--- src/rtl/dfe_pkg.sv ---
// Shared DFE constants and helpers.
// Interpolation factor limits and factor decoding.
package dfe_pkg;

  localparam int MAX_INT_FACTOR = 16;
  localparam int INT_WIDTH = $clog2(MAX_INT_FACTOR);
  localparam int LOG_WIDTH = $clog2(INT_WIDTH + 1);

  function automatic logic [LOG_WIDTH-1:0] int_log2(
    input logic [INT_WIDTH:0] f
  );
    logic [LOG_WIDTH-1:0] lg;
    lg = '0;
    for (int b = 1; b <= INT_WIDTH; b++) begin
      if (f >= (INT_WIDTH+1)'(1 << b)) begin
        lg = LOG_WIDTH'(b);
      end
    end
    return lg;
  endfunction

endpackage

--- src/rtl/cic_interp_ctrl.sv ---
// CIC interpolator burst control.
// Phase counter, handshake, config latch, change detect.
module cic_interp_ctrl
  import dfe_pkg::*;
(
  input  logic                 clk,
  input  logic                 rst,
  input  logic                 valid_in,
  input  logic                 bypass,
  input  logic [INT_WIDTH:0]   int_factor,
  input  logic                 valid_out,
  input  logic                 ready_out,
  output logic                 ready_in,
  output logic                 accept,
  output logic                 step,
  output logic                 clear,
  output logic [LOG_WIDTH-1:0] shift_lg
);

  logic [INT_WIDTH:0]   rem;
  logic [INT_WIDTH:0]   r_eff;
  logic [LOG_WIDTH-1:0] lg_q;
  logic [LOG_WIDTH-1:0] lg_new;
  logic                 byp_q;
  logic                 advance;

  assign advance  = ~valid_out | ready_out;
  assign ready_in = ~rst & (rem == '0) & advance;
  assign accept   = valid_in & ready_in;
  assign step     = (accept | (rem != '0)) & advance;

  assign lg_new = bypass ? '0 : int_log2(int_factor);
  assign r_eff  = (INT_WIDTH+1)'(1) << lg_new;

  // A bypass burst or a new factor invalidates filter history
  assign clear    = accept & ~bypass & (byp_q | (lg_new != lg_q));
  assign shift_lg = accept ? lg_new : lg_q;

  // Remaining zero phases and latched burst config
  always_ff @(posedge clk) begin
    if (rst) begin
      rem   <= '0;
      lg_q  <= '0;
      byp_q <= 1'b0;
    end else if (accept) begin
      rem   <= r_eff - (INT_WIDTH+1)'(1);
      lg_q  <= lg_new;
      byp_q <= bypass;
    end else if (step) begin
      rem <= rem - (INT_WIDTH+1)'(1);
    end
  end

endmodule

--- src/rtl/cic_interpolator.sv ---
// N-stage CIC interpolator, power-of-two factor.
// Comb at input rate, zero-stuff, integrate, normalise.
module cic_interpolator
  import dfe_pkg::*;
#(
  parameter int DATA_WIDTH = 16,
  parameter int DATA_FRAC  = 15,
  parameter int N          = 1
) (
  input  logic                         clk,
  input  logic                         rst,
  input  logic                         valid_in,
  output logic                         ready_in,
  input  logic signed [DATA_WIDTH-1:0] cic_in,
  input  logic                         bypass,
  input  logic [INT_WIDTH:0]           int_factor,
  output logic signed [DATA_WIDTH-1:0] cic_out,
  output logic                         valid_out,
  input  logic                         ready_out
);

  localparam int ACC_WIDTH = DATA_WIDTH + N * INT_WIDTH;

  if (N < 1 || N > 4 || DATA_FRAC >= DATA_WIDTH) begin : g_bad_cfg
    $error("cic_interpolator: illegal parameters");
  end

  logic                 accept;
  logic                 step;
  logic                 clear;
  logic [LOG_WIDTH-1:0] shift_lg;
  logic [4:0]           sh_amt;
  logic                 comb_en;
  logic                 int_en;

  logic signed [ACC_WIDTH-1:0] dly_v   [N];
  logic signed [ACC_WIDTH-1:0] acc_v   [N];
  logic signed [ACC_WIDTH-1:0] comb_v  [N+1];
  logic signed [ACC_WIDTH-1:0] integ_v [N+1];

  cic_interp_ctrl u_ctrl (
    .clk        (clk),
    .rst        (rst),
    .valid_in   (valid_in),
    .bypass     (bypass),
    .int_factor (int_factor),
    .valid_out  (valid_out),
    .ready_out  (ready_out),
    .ready_in   (ready_in),
    .accept     (accept),
    .step       (step),
    .clear      (clear),
    .shift_lg   (shift_lg)
  );

  assign comb_en = accept & ~bypass;
  assign int_en  = step & ~(accept & bypass);
  assign sh_amt  = 5'(N - 1) * 5'(shift_lg);

  // Comb chain and integrator chain on post-update values
  always_comb begin
    comb_v[0] = ACC_WIDTH'(cic_in);
    for (int k = 0; k < N; k++) begin
      comb_v[k+1] = comb_v[k] - (clear ? '0 : dly_v[k]);
    end
    integ_v[0] = accept ? comb_v[N] : '0;
    for (int k = 0; k < N; k++) begin
      integ_v[k+1] = integ_v[k] + (clear ? '0 : acc_v[k]);
    end
  end

  for (genvar k = 0; k < N; k++) begin : g_stage
    logic signed [ACC_WIDTH-1:0] dly_q;
    logic signed [ACC_WIDTH-1:0] acc_q;

    assign dly_v[k] = dly_q;
    assign acc_v[k] = acc_q;

    // Comb delay advances once per filtered input
    always_ff @(posedge clk) begin
      if (rst) begin
        dly_q <= '0;
      end else if (comb_en) begin
        dly_q <= comb_v[k];
      end
    end

    // Integrator advances once per output phase
    always_ff @(posedge clk) begin
      if (rst) begin
        acc_q <= '0;
      end else if (int_en) begin
        acc_q <= integ_v[k+1];
      end
    end
  end

  // Registered output: bypass sample or normalised integrator
  always_ff @(posedge clk) begin
    if (rst) begin
      valid_out <= 1'b0;
      cic_out   <= '0;
    end else if (step) begin
      valid_out <= 1'b1;
      cic_out   <= (accept & bypass)
                 ? cic_in
                 : DATA_WIDTH'(integ_v[N] >>> sh_amt);
    end else if (ready_out) begin
      valid_out <= 1'b0;
    end
  end

endmodule

--- config.mk ---
export PLATFORM = asap7
export DESIGN_NAME = cic_interpolator
export DESIGN_NICKNAME = d
export VERILOG_FILES = /design/src/rtl/dfe_pkg.sv /design/src/rtl/cic_interp_ctrl.sv /design/src/rtl/cic_interpolator.sv
export SDC_FILE = /design/constraint.sdc
export NUM_CORES = 1
export LEC_CHECK = 0
export CORE_ASPECT_RATIO = 1.75
export CORE_MARGIN = 3
export CORE_UTILIZATION = 45
export CORNER = BC
export CTS_CLUSTER_DIAMETER = 5
export DETAILED_ROUTE_END_ITERATION = 8
export DONT_BUFFER_PORTS = 1
export MAX_ROUTING_LAYER = M5
export SLEW_MARGIN = 20
export SYNTH_ARGS = -nofsm -noshare
export SYNTH_HDL_FRONTEND = slang
export SYNTH_SLANG_ARGS = --single-unit
--- constraint.sdc ---
# times in ps, capacitances in fF
create_clock -name clk -period 790 [get_ports clk]
set_input_delay 79 -clock clk [delete_from_list [all_inputs] [get_ports clk]]
set_output_delay 79 -clock clk [all_outputs]
set_load 3 [all_outputs]
==> impl_metrics.yaml, run 1 <==
outcome:
  status: "complete, no violations"
global_route:
  grt_pass1_vias: 6706
  gr-usage-all-layers_pct: 8.42
  first_pass_grt_wire_length_um: 3480
  globalRoute.totalOverflow: 0
  grt_start_max_net_pins: 59
cts:
  post_cts.repair.setup_buffers: 0
  worst_setup_hold_path_clk_slew_ps: 18
  cts.htree.levels: 3
  clock_buffers_created_by_tritoncts: 9
  clk_root_buffer_cell: "BUFx4_ASAP7_75t_R"
  tritoncts: "built"
  post_cts_resize_count: 0
  ctsHoldBuffers: 0
  clock_path_buffers: 2
  source_to_sink_clock_delay_at_the_later_pin_of_the_worst_skew_pair_ps: 48
  clkSinkCount: 58
placement:
  post-place-cells: 880
  dp_hpwl_um: 1720
  gp_congestion: 0.620
  dp_slack_ps: 137
  port_buffers: 0
critical_path:
  crit_chain: "INVx1 > AND4x2 > NAND2x2 > AO21x1 > BUFx3 > NAND2x1 > FAx1 > INVx1 > AND5x1 > OR4x1 > NOR3x1 > MAJx2 > AO32x1 > OA211x2 > OA211x2 > NOR2x1 > OA31x2 > NOR2x1 > AO22x1 > XOR2x2 > AO22x1"
  worstSetupStartpointType: "input pin"
  critical_path.reg2reg.endpoint: "cic_out[12]$_SDFFE_PP0P_"
  critPathCaptureType: "flop"
  startpoint_of_the_lowest_slack_register_to_register_path: "u_ctrl.rem[3]$_SDFFE_PP0P_"
  reg2reg_setup_slack_ps: 205
  criticalPathCategory: "input pin to flop"
  worst-endpoint-arrival_ps: 640
  slowest_delay_ps: 48
  critical_path_required_ps: 830
  r2r_cells: 21
  max_fanout_on_critical_path: 31
  crit_slowest_cell: "INVx1_ASAP7_75t_R"
logic_synthesis:
  synth_top_cell_area_share_pct: 18.4
  synth_seq_cells: 58
  post_synth_main_area_contributors: "DFFHQNx1_ASAP7_75t_R, OA21x2_ASAP7_75t_R, NAND2x1_ASAP7_75t_R, OA211x2_ASAP7_75t_R, OR3x1_ASAP7_75t_R"
  post_synthesis_compound_gate_area_fraction_pct: 33.1
  yosys-top-cells-count: "INVx1_ASAP7_75t_R, DFFHQNx1_ASAP7_75t_R, NAND2x1_ASAP7_75t_R"
  yosysSeqAreaShare_pct: 18.4
  post_synth_instance_area_um2: 91.7
  yosys.area_share.xor_xnor_pct: 8.44
  synthAdderAreaFrac_pct: 2.16
  postSynth.topFlopCell: "DFFHQNx1_ASAP7_75t_R"
  syn_avg_cell_area_um2: 0.116
  synth_comb_area_leader: "compound AO/OA/AOI/OAI gates"
  post-synth-top-count-cell: "INVx1_ASAP7_75t_R"
  synthCells: 793
  synth_area_leader_cell: "DFFHQNx1_ASAP7_75t_R"
  postSynth.asyncResetShare_pct: 0
  synth_simple_gate_area_share_pct: 29.0
  yosysWarnings: 1
  syn-num-nets: 821
  yosysUniqueCellTypes: 48
sta:
  timing.final.hold_violations: 0
  period_needed_ps: 600
  finalMaxSlewViolations: 0
  setup_viol_count_final: 0
  clock_skew_ps: 2.94
  timing.final.crit_share_pct: 76.0
  achievable-frequency_mhz: 1670
  slew_headroom_pct: 51.8
  timing.final.ws_setup_ps: 190
  tightestPinTransition_ps: 154
  setup-tns-final_ps: 0
  grt_setup_unrepaired: "false"
routing:
  postRouteAntennaNets: 0
  wl_m2_um: 720
  detailed_router_iteration_count_before_antenna_repair: 4
  detailed_route_vias_per_instance: 7.79
  final_routed_drc_violation_total: 0
  drt-total-wl_um: 2280
  drt_first_iter_violations: 213
  routed-wl-m4_um: 187
  via_count: 6980
  routed-wl-m3_um: 1290
  wl_cell_um: 2.55
power_and_ir_drop:
  power_density_mw_per_mm2: 6670
  netSwitchingFraction_pct: 38.7
  p_comb_share_pct: 51.2
  clock_power_share_pct: 22.0
  power_report.internal_total_uw: 385
  p_switching_uw: 243
  worst_ir_drop_vdd_v: 0.00220
  share_seq_of_total_power_pct: 26.8
  p_leak_uw: 0.0638
floorplanning:
  floorplan.initialDensity_pct: 45.8
  io_pins: 44
  core_area_um2: 200
  placement_rows: 69
  dieArea_um2: 418
  chipHeight_um: 24.9
  fp.dieW_um: 16.8
run:
  max_cap_violations: 0
hold_path:
  worstHoldPathCells: 1
  hold_path_startpoint: "rst"
  worstHoldPathType: "input pin to flop"
  timing.hold.worst_endpoint: "cic_out[14]$_SDFFE_PP0P_"
layout:
  instances_no_fill: 896
  finish.net_count: 781
  diodes: 0
  layout-area-overhead-vs-synth_pct: 2.72
  finish.utilization_pct: 47.1
  final_layout_size_suffix_gt1_share_pct: 34.8
stage by stage:
step                area, um2  total power [uW]  hold slack, ps
finish                   94.2               628            26.6
global route             94.2               647            22.5
CTS                      94.2               629            24.4
detailed placement       91.5               493            43.3
global placement         91.5               490            43.5
floorplan                91.7               476            40.6
final cells by class:
cell class	instances	area, um2
clock buffers	16	2.68
inverters	78	3.41
repair buffers	5	0.437
multi-input cells	601	66.7
well taps	138	4.02
fillers	1075	106
flip-flops and latches	58	16.9
power by group through the flow:
stage	clock, uW	sequential, uW	combinational [uW]
floorplan	0	169	307
global placement	0	173	318
detailed placement	0	173	321
CTS	139	169	321
global route	143	170	334
finish	138	168	321
cell usage in the layout (no fill, tap or decap), types with 21 or more instances in the layout:
cell,netlist,routed
OR3x1_ASAP7_75t_R,53,53
OA21x2_ASAP7_75t_R,54,54
AO32x1_ASAP7_75t_R,26,26
XNOR2x2_ASAP7_75t_R,28,28
AND2x2_ASAP7_75t_R,33,33
AO21x1_ASAP7_75t_R,47,47
NAND2x1_ASAP7_75t_R,57,57
NOR2x1_ASAP7_75t_R,47,47
OAI21x1_ASAP7_75t_R,21,21
OR2x2_ASAP7_75t_R,32,32
INVx1_ASAP7_75t_R,78,78
OA211x2_ASAP7_75t_R,40,40
DFFHQNx1_ASAP7_75t_R,58,58
routing by layer:
layer / vias up / part of all wire (%) / GRT usage [%]
M1: 2727 / - / -
M2: 3865 / 32 / 11.3
M3: 330 / 57 / 15.4
M4: 58 / 8.2 / 2.07
M5: 0 / 3.7 / 2.16
M6: 0 / 0 / -
M7: - / 0 / -
critical path: cells and delay by family:
family / cells / cell delay [ps]
buf+inv: 3 / 94
fa+ha+maj: 2 / 66
xor+xnor: 1 / 25
compound gates: 7 / 169
simple gates: 8 / 190
cell families after synthesis:
family | after synthesis
AO/OA/AOI/OAI | 254
XOR/XNOR | 48
adder cells (fa/ha/maj) | 14
buffers and inverters | 134
flip-flops | 58
AND/OR/NAND/NOR | 285
registers in the layout (all words and copies together), names as in the netlist:
register / flops
u_ctrl.lg_q: 3
dly_v: 16
acc_v: 16
u_ctrl.rem: 5
valid_out: 1
cic_out: 16
u_ctrl.byp_q: 1
worst max path at each step:
stage          startpoint                        to  slack (ps)  cells past startpoint
2_1_floorplan      bypass  cic_out[12]$_SDFFE_PP0P_         162                     24
3_3_place_gp          rst  cic_out[12]$_SDFFE_PP0P_         137                     21
3_5_place_dp          rst  cic_out[12]$_SDFFE_PP0P_         137                     21
4_1_cts               rst  cic_out[12]$_SDFFE_PP0P_         194                     21
5_1_grt               rst  cic_out[12]$_SDFFE_PP0P_         176                     21
6_report              rst  cic_out[12]$_SDFFE_PP0P_         190                     21
Note: power is estimated with default switching activity, not from simulation.
==> run 2: changes to the inputs <==
Settings changed: ABC_AREA set to 1.
Clock period 790 ps to 510 ps, I/O delays scaled along.
==> run 2 against run 1 <==
- worst setup slack got worse by 150 ps
- register-to-register slack worse by 160 ps
- final cell count increased by 7.6%
- cell area increased by 3.0%
- global-route usage down 0.30 points
- via count is 6.3% lower
- sequential cell count unchanged
- utilization increased by 1.4 points
- largest cell class unchanged
- highest routed layer unchanged
==> impl_metrics.yaml, run 2 <==
floorplanning:
  core_area_um2: 200
  chipHeight_um: 24.9
  fp.dieW_um: 16.8
  dieArea_um2: 418
  placement_rows: 69
  io_pins: 44
  floorplan.initialDensity_pct: 45.8
sta:
  period_needed_ps: 470
  clock_skew_ps: 3.46
  timing.final.hold_violations: 0
  achievable-frequency_mhz: 2130
  timing.final.crit_share_pct: 92.1
  slew_headroom_pct: 56.7
  setup-tns-final_ps: 0
  grt_setup_unrepaired: "false"
  finalMaxSlewViolations: 0
  finalHoldWorstSlack_ps: 3.75
  tightestPinTransition_ps: 139
  setup_viol_count_final: 0
routing:
  detailed_route_vias_per_instance: 6.78
  drt-total-wl_um: 2120
  postRouteAntennaNets: 0
  via_count: 6537
  wl_cell_um: 2.20
  detailed_router_iteration_count_before_antenna_repair: 4
  final_routed_drc_violation_total: 0
  drt_first_iter_violations: 109
layout:
  finish.utilization_pct: 48.5
  diodes: 0
  final_layout_size_suffix_gt1_share_pct: 20.7
  fillerInstances: 1112
  layout_common_cells: "INVx1_ASAP7_75t_R, AOI21x1_ASAP7_75t_R, NAND2x1_ASAP7_75t_R"
  multi_input_comb_area_um2: 66.1
  layout-area-overhead-vs-synth_pct: 5.89
  finish.net_count: 849
  finalInstanceArea_um2: 97.0
  mostFrequentLayoutCell: "INVx1_ASAP7_75t_R"
  area_of_all_sequential_standard_cells_um2: 16.9
logic_synthesis:
  syn-num-nets: 850
  synth_seq_cells: 58
  yosys-top-cells-count: "INVx1_ASAP7_75t_R, AOI21x1_ASAP7_75t_R, NAND2x1_ASAP7_75t_R"
  postSynth.topFlopCell: "DFFHQNx1_ASAP7_75t_R"
  post-synth-top-count-cell: "INVx1_ASAP7_75t_R"
  synthAdderAreaFrac_pct: 0.732
  post_synth_instance_area_um2: 91.6
  synthCells: 822
  synth_comb_area_leader: "compound AO/OA/AOI/OAI gates"
  yosysWarnings: 1
  synth_top_cell_area_share_pct: 18.5
  synth_area_leader_cell: "DFFHQNx1_ASAP7_75t_R"
  yosys.area_share.xor_xnor_pct: 5.97
  post_synthesis_compound_gate_area_fraction_pct: 34.6
  postSynth.asyncResetShare_pct: 0
  synth_simple_gate_area_share_pct: 30.8
  yosysSeqAreaShare_pct: 18.5
  syn_avg_cell_area_um2: 0.111
  yosysUniqueCellTypes: 34
  post_synth_main_area_contributors: "DFFHQNx1_ASAP7_75t_R, AOI21x1_ASAP7_75t_R, OAI21x1_ASAP7_75t_R, NAND2x1_ASAP7_75t_R, NOR2x1_ASAP7_75t_R"
global_route:
  gr-usage-all-layers_pct: 8.11
  grt_start_max_net_pins: 26
  globalRoute.totalOverflow: 0
  first_pass_grt_wire_length_um: 3290
  grt_pass1_vias: 6351
cts:
  tritoncts: "built"
  post_cts.repair.setup_buffers: 0
  worst_setup_hold_path_clk_slew_ps: 19
  cts.htree.levels: 3
  source_to_sink_clock_delay_at_the_later_pin_of_the_worst_skew_pair_ps: 49
  clock_buffers_created_by_tritoncts: 9
  clkSinkCount: 58
  clock_path_buffers: 2
  clk_root_buffer_cell: "BUFx4_ASAP7_75t_R"
critical_path:
  crit_buf_inv: 6
  critical_path.top_delay_family: "compound AO/OA/AOI/OAI gates"
  criticalPathCategory: "flop to flop"
  slowest_delay_ps: 40
  crit_path_frequent_cell: "AOI21x1_ASAP7_75t_R"
  worstSetupStartpointType: "flop"
  crit_slowest_cell: "DFFHQNx1_ASAP7_75t_R"
  crit_chain: "INVx2 > AOI21x1 > NAND3x2 > NOR3x2 > INVx4 > NOR2x1 > BUFx3 > OA21x2 > OA21x2 > NAND2x1 > INVx1 > FAx1 > INVx1 > AOI21x1 > OAI21x1 > NAND2x1 > AOI21x1 > AOI21x1 > INVx1 > NAND2x1 > NAND2x1 > NOR2x1 > OAI21x1 > AOI21x1"
  max_fanout_on_critical_path: 11
  reg2reg_setup_slack_ps: 40
  crit_end: "acc_v[12]$_SDFFE_PP0P_"
  worst-path-stages: 24
  critPathCaptureType: "flop"
  worst-endpoint-arrival_ps: 508
  r2r_cells: 24
  startpoint_of_the_lowest_slack_register_to_register_path: "valid_out$_SDFFE_PP0P_"
  setup.worst_path.start: "valid_out$_SDFFE_PP0P_"
  critical_path.reg2reg.endpoint: "acc_v[12]$_SDFFE_PP0P_"
  critical_path_required_ps: 548
placement:
  gp_congestion: 0.636
  placed_cell_area_um2: 94.5
  dp_hpwl_um: 1790
  port_buffers: 0
power_and_ir_drop:
  netSwitchingFraction_pct: 46.6
  share_seq_of_total_power_pct: 25.5
  p_comb_share_pct: 54.2
  power_report.internal_total_uw: 487
  worst_ir_drop_vdd_v: 0.00282
  p_leak_uw: 0.0626
  clock_power_share_pct: 20.2
  p_switching_uw: 425
  power_density_mw_per_mm2: 9410
outcome:
  status: "complete, no violations"
run:
  max_cap_violations: 0
hold_path:
  worstHoldPathType: "input pin to flop"
run 2: area by class of cell:
type                    instances  area share [%]
flip-flops and latches         58            17.4
clock inverters                 5           0.496
inverters                     142            6.52
well taps                     138            4.15
repair buffers                 16            1.46
multi-input cells             594            68.1
clock buffers                  11            1.85
run 2: worst min path at each step:
stage | from | end | slack (ps) | cells after the start
after CTS | rst | acc_v[7]$_SDFFE_PP0P_ | 0.5 | 1
after global routing | cic_in[14] | dly_v[14]$_SDFFE_PP0P_ | 0.01 | 1
after detailed placement | dly_v[10]$_SDFFE_PP0P_ | dly_v[10]$_SDFFE_PP0P_ | 38 | 1
after global placement | dly_v[10]$_SDFFE_PP0P_ | dly_v[10]$_SDFFE_PP0P_ | 37 | 1
final | cic_in[14] | cic_out[14]$_SDFFE_PP0P_ | 4 | 2
after floorplan | dly_v[10]$_SDFFE_PP0P_ | dly_v[10]$_SDFFE_PP0P_ | 37 | 1
run 2: stage by stage:
stage / power, uW / cells / setup slack, ps
4_1_cts: 917 / 963 / 43.6
3_3_place_gp: 730 / 945 / 40.9
5_1_grt: 944 / 964 / 17.9
3_5_place_dp: 734 / 945 / 38.6
2_1_floorplan: 685 / 822 / 51.1
6_report: 913 / 964 / 40.2
run 2: logic make-up (layout without fill, tap and decap cells):
kind of cell,count (synthesis),in the layout
flops,58,58
simple gates,277,277
buf+inv,170,174
fa+ha+maj,4,4
compound gates,279,279
xor+xnor,34,34
run 2: repair_timing:
action | 4_1_cts | 5_1_grt
gates resized for setup | 0 | 0
endpoints found under the hold margin | 6 | 1
hold buffers | 2 | 1
run 2: metal layers:
metal / up-vias / part of all wire [%] / track usage, % / wire [um]
M2: 3576 / 31 / 11.0 / 664
M3: 251 / 55 / 14.2 / 1160
M7: - / 0 / - / 0
M1: 2656 / - / - / -
M6: 0 / 0 / - / 0
M4: 54 / 8.3 / 2.19 / 176
M5: 0 / 5.5 / 2.68 / 117
run 2: worst reg2reg max path: cells and delay by family, from the launching register on:
kind                     cells  stage delay (ps)
adder cells (fa/ha/maj)      1               23
buffers and inverters        6              104
flip-flops                   1               40
AO/OA/AOI/OAI                9              153
AND/OR/NAND/NOR              8              140
run 2: power by group through the flow:
stage	clock (uW)	combinational, uW	sequential, uW
after floorplan	0	446	239
after global placement	0	490	240
after detailed placement	0	494	240
after CTS	187	496	233
after global routing	193	517	234
final	185	495	233
==> run 3: changes to the inputs <==
Settings changed: ABC_AREA 1 to unset.
==> run 3 against run 2 <==
- cell area about the same
- critical path type unchanged
- clock skew shrank 0.36 ps
- sequential share of layout area about the same
- largest power group unchanged
- worst setup slack worse by 23 ps
- die area hardly changed
- worst hold slack gained 1.9 ps
- critical path depth is 3 lower
- critical endpoint is now cic_out[12]$_SDFFE_PP0P_
- clock-buffer cell count up 4
- largest cell class unchanged
==> impl_metrics.yaml, run 3 (synthesis results as in run 1) <==
outcome:
  status: "complete, no violations"
routing:
  via_count: 7081
  routed-wl-m4_um: 192
  wl_cell_um: 2.50
  detailed_route_vias_per_instance: 7.63
  drt-total-wl_um: 2320
  drt_first_iter_violations: 129
  postRouteAntennaNets: 0
  final_routed_drc_violation_total: 0
  routed-wl-m3_um: 1340
  detailed_router_iteration_count_before_antenna_repair: 4
  highest_layer: "M5"
  wl_m2_um: 732
cts:
  clock_path_buffers: 2
  clock_buffers_created_by_tritoncts: 9
  tritoncts: "built"
  clkSinkCount: 58
  worst_setup_hold_path_clk_slew_ps: 17
  cts.htree.levels: 3
  clk_root_buffer_cell: "BUFx4_ASAP7_75t_R"
  source_to_sink_clock_delay_at_the_later_pin_of_the_worst_skew_pair_ps: 48
critical_path:
  critical_path_required_ps: 551
  max_fanout_on_critical_path: 6
  criticalPathCategory: "flop to flop"
  worstSetupStartpointType: "flop"
  worst-endpoint-arrival_ps: 534
  critPathCaptureType: "flop"
layout:
  mostFrequentLayoutCell: "INVx1_ASAP7_75t_R"
  diodes: 0
  finish.utilization_pct: 48.5
  final_layout_size_suffix_gt1_share_pct: 38.0
  layout_common_cells: "INVx1_ASAP7_75t_R, DFFHQNx1_ASAP7_75t_R, NAND2x1_ASAP7_75t_R"
  layout-area-overhead-vs-synth_pct: 5.83
  finish.net_count: 813
sta:
  tightestPinTransition_ps: 149
  grt_setup_unrepaired: "false"
  timing.final.ws_setup_ps: 17.2
  timing.final.hold_violations: 0
  slew_headroom_pct: 53.3
  period_needed_ps: 493
  setup_viol_count_final: 0
  setup-tns-final_ps: 0
  timing.final.crit_share_pct: 96.6
  clock_skew_ps: 3.10
  finalMaxSlewViolations: 0
  achievable-frequency_mhz: 2030
global_route:
  globalRoute.totalOverflow: 0
  first_pass_grt_wire_length_um: 3540
  grt_pass1_vias: 6756
  grt_start_max_net_pins: 59
  gr-usage-all-layers_pct: 8.54
floorplanning:
  io_pins: 44
  chipHeight_um: 24.9
  dieArea_um2: 418
  core_area_um2: 200
  floorplan.initialDensity_pct: 45.8
  fp.dieW_um: 16.8
  placement_rows: 69
power_and_ir_drop:
  netSwitchingFraction_pct: 39.2
  power_density_mw_per_mm2: 10100
  share_seq_of_total_power_pct: 26.6
  power_report.internal_total_uw: 593
  p_leak_uw: 0.0671
  p_switching_uw: 383
  p_total_uw: 976
  worst_ir_drop_vdd_v: 0.00398
  p_comb_share_pct: 53.5
  clock_power_share_pct: 19.9
placement:
  dp_hpwl_um: 1740
  dp_slack_ps: 10.0
  gp_congestion: 0.611
  port_buffers: 0
hold_path:
  worstHoldPathType: "input pin to flop"
run:
  max_cap_violations: 0
[run 3: changes by cell type in the layout (fill, tap and decap cells not counted), sizes merged, moves of 21 or more]
cell and delta:
AO32 +23, XNOR2 +21, NOR2 -43, NAND2 -39, OAI21 -66, AOI21 -82
OR3 +53, AO21 +25, OR2 +26, BUF +25, OA211 +36, NAND3 -28
INV -68
[run 3: final timing paths]
kind                            slack (ps)  depth (start not counted)                          to                        from
worst max-delay path                    17                         21    cic_out[12]$_SDFFE_PP0P_  u_ctrl.rem[3]$_SDFFE_PP0P_
worst min-delay path                     6                          1      valid_out$_SDFFE_PP0P_                    valid_in
worst max register to register          17                         21    cic_out[12]$_SDFFE_PP0P_  u_ctrl.rem[3]$_SDFFE_PP0P_
worst min register to register          43                          1  u_ctrl.rem[4]$_SDFFE_PP0P_  u_ctrl.rem[4]$_SDFFE_PP0P_
[run 3: critical path: stages, from the launching register on]
cell and delay (ps):
DFFHQNx1_ASAP7_75t_R 45, AND5x2_ASAP7_75t_R 39, AND4x2_ASAP7_75t_R 33, NAND2x2_ASAP7_75t_R 8
AO21x2_ASAP7_75t_R 25, NAND2x2_ASAP7_75t_R 14, FAx1_ASAP7_75t_R 31, BUFx3_ASAP7_75t_R 23
NOR2x1_ASAP7_75t_R 9, AND3x1_ASAP7_75t_R 18, OR4x1_ASAP7_75t_R 15, NOR3x1_ASAP7_75t_R 12
MAJx2_ASAP7_75t_R 23, AO32x1_ASAP7_75t_R 25, OA211x2_ASAP7_75t_R 30, OA211x2_ASAP7_75t_R 24
NOR2x1_ASAP7_75t_R 12, OA31x2_ASAP7_75t_R 25, NOR2x1_ASAP7_75t_R 9, AO22x1_ASAP7_75t_R 21
XOR2x2_ASAP7_75t_R 25, AO22x1_ASAP7_75t_R 17
[run 3: per-stage QoR]
| stage | std cells | area, um2 | hold WS (ps) |
|---|---|---|---|
| final | 928 | 97.1 | 5.66 |
| after global placement | 901 | 93.7 | 42.2 |
| after floorplan | 793 | 92.4 | 40.6 |
| after global routing | 928 | 97.1 | 3.30 |
| after detailed placement | 901 | 93.7 | 41.9 |
| after CTS | 921 | 96.4 | 4.25 |
[run 3: timing repair]
item | 4_1_cts | 5_1_grt
hold endpoints to repair | 7 | 0
setup endpoints to repair | 0 | 4
hold buffers | 4 | 0
setup buffers | 0 | 7
gates resized for setup | 0 | 1
[run 3: layer usage]
layer	global-route usage, %	vias to the layer above
M1	-	2791
M2	11.7	3932
M3	16.0	307
M4	2.08	51
M5	1.44	0
M6	-	0
M7	-	-
[run 3: power groups by stage]
stage               Sequential, uW  Combinational [uW]  Clock, uW
floorplan                      261                 478          0
global placement               267                 504          0
detailed placement             268                 508          0
CTS                            261                 512        196
global route                   261                 544        202
finish                         259                 522        195
[run 3: layout make-up]
class	count	area, um2
timing repair buffer	37	3.30
clock buffer	15	2.33
tap	138	4.02
multi-input combinational	601	67.0
sequential	58	16.9
fill	1082	103
inverter	78	3.41
clock inverter	1	0.0729
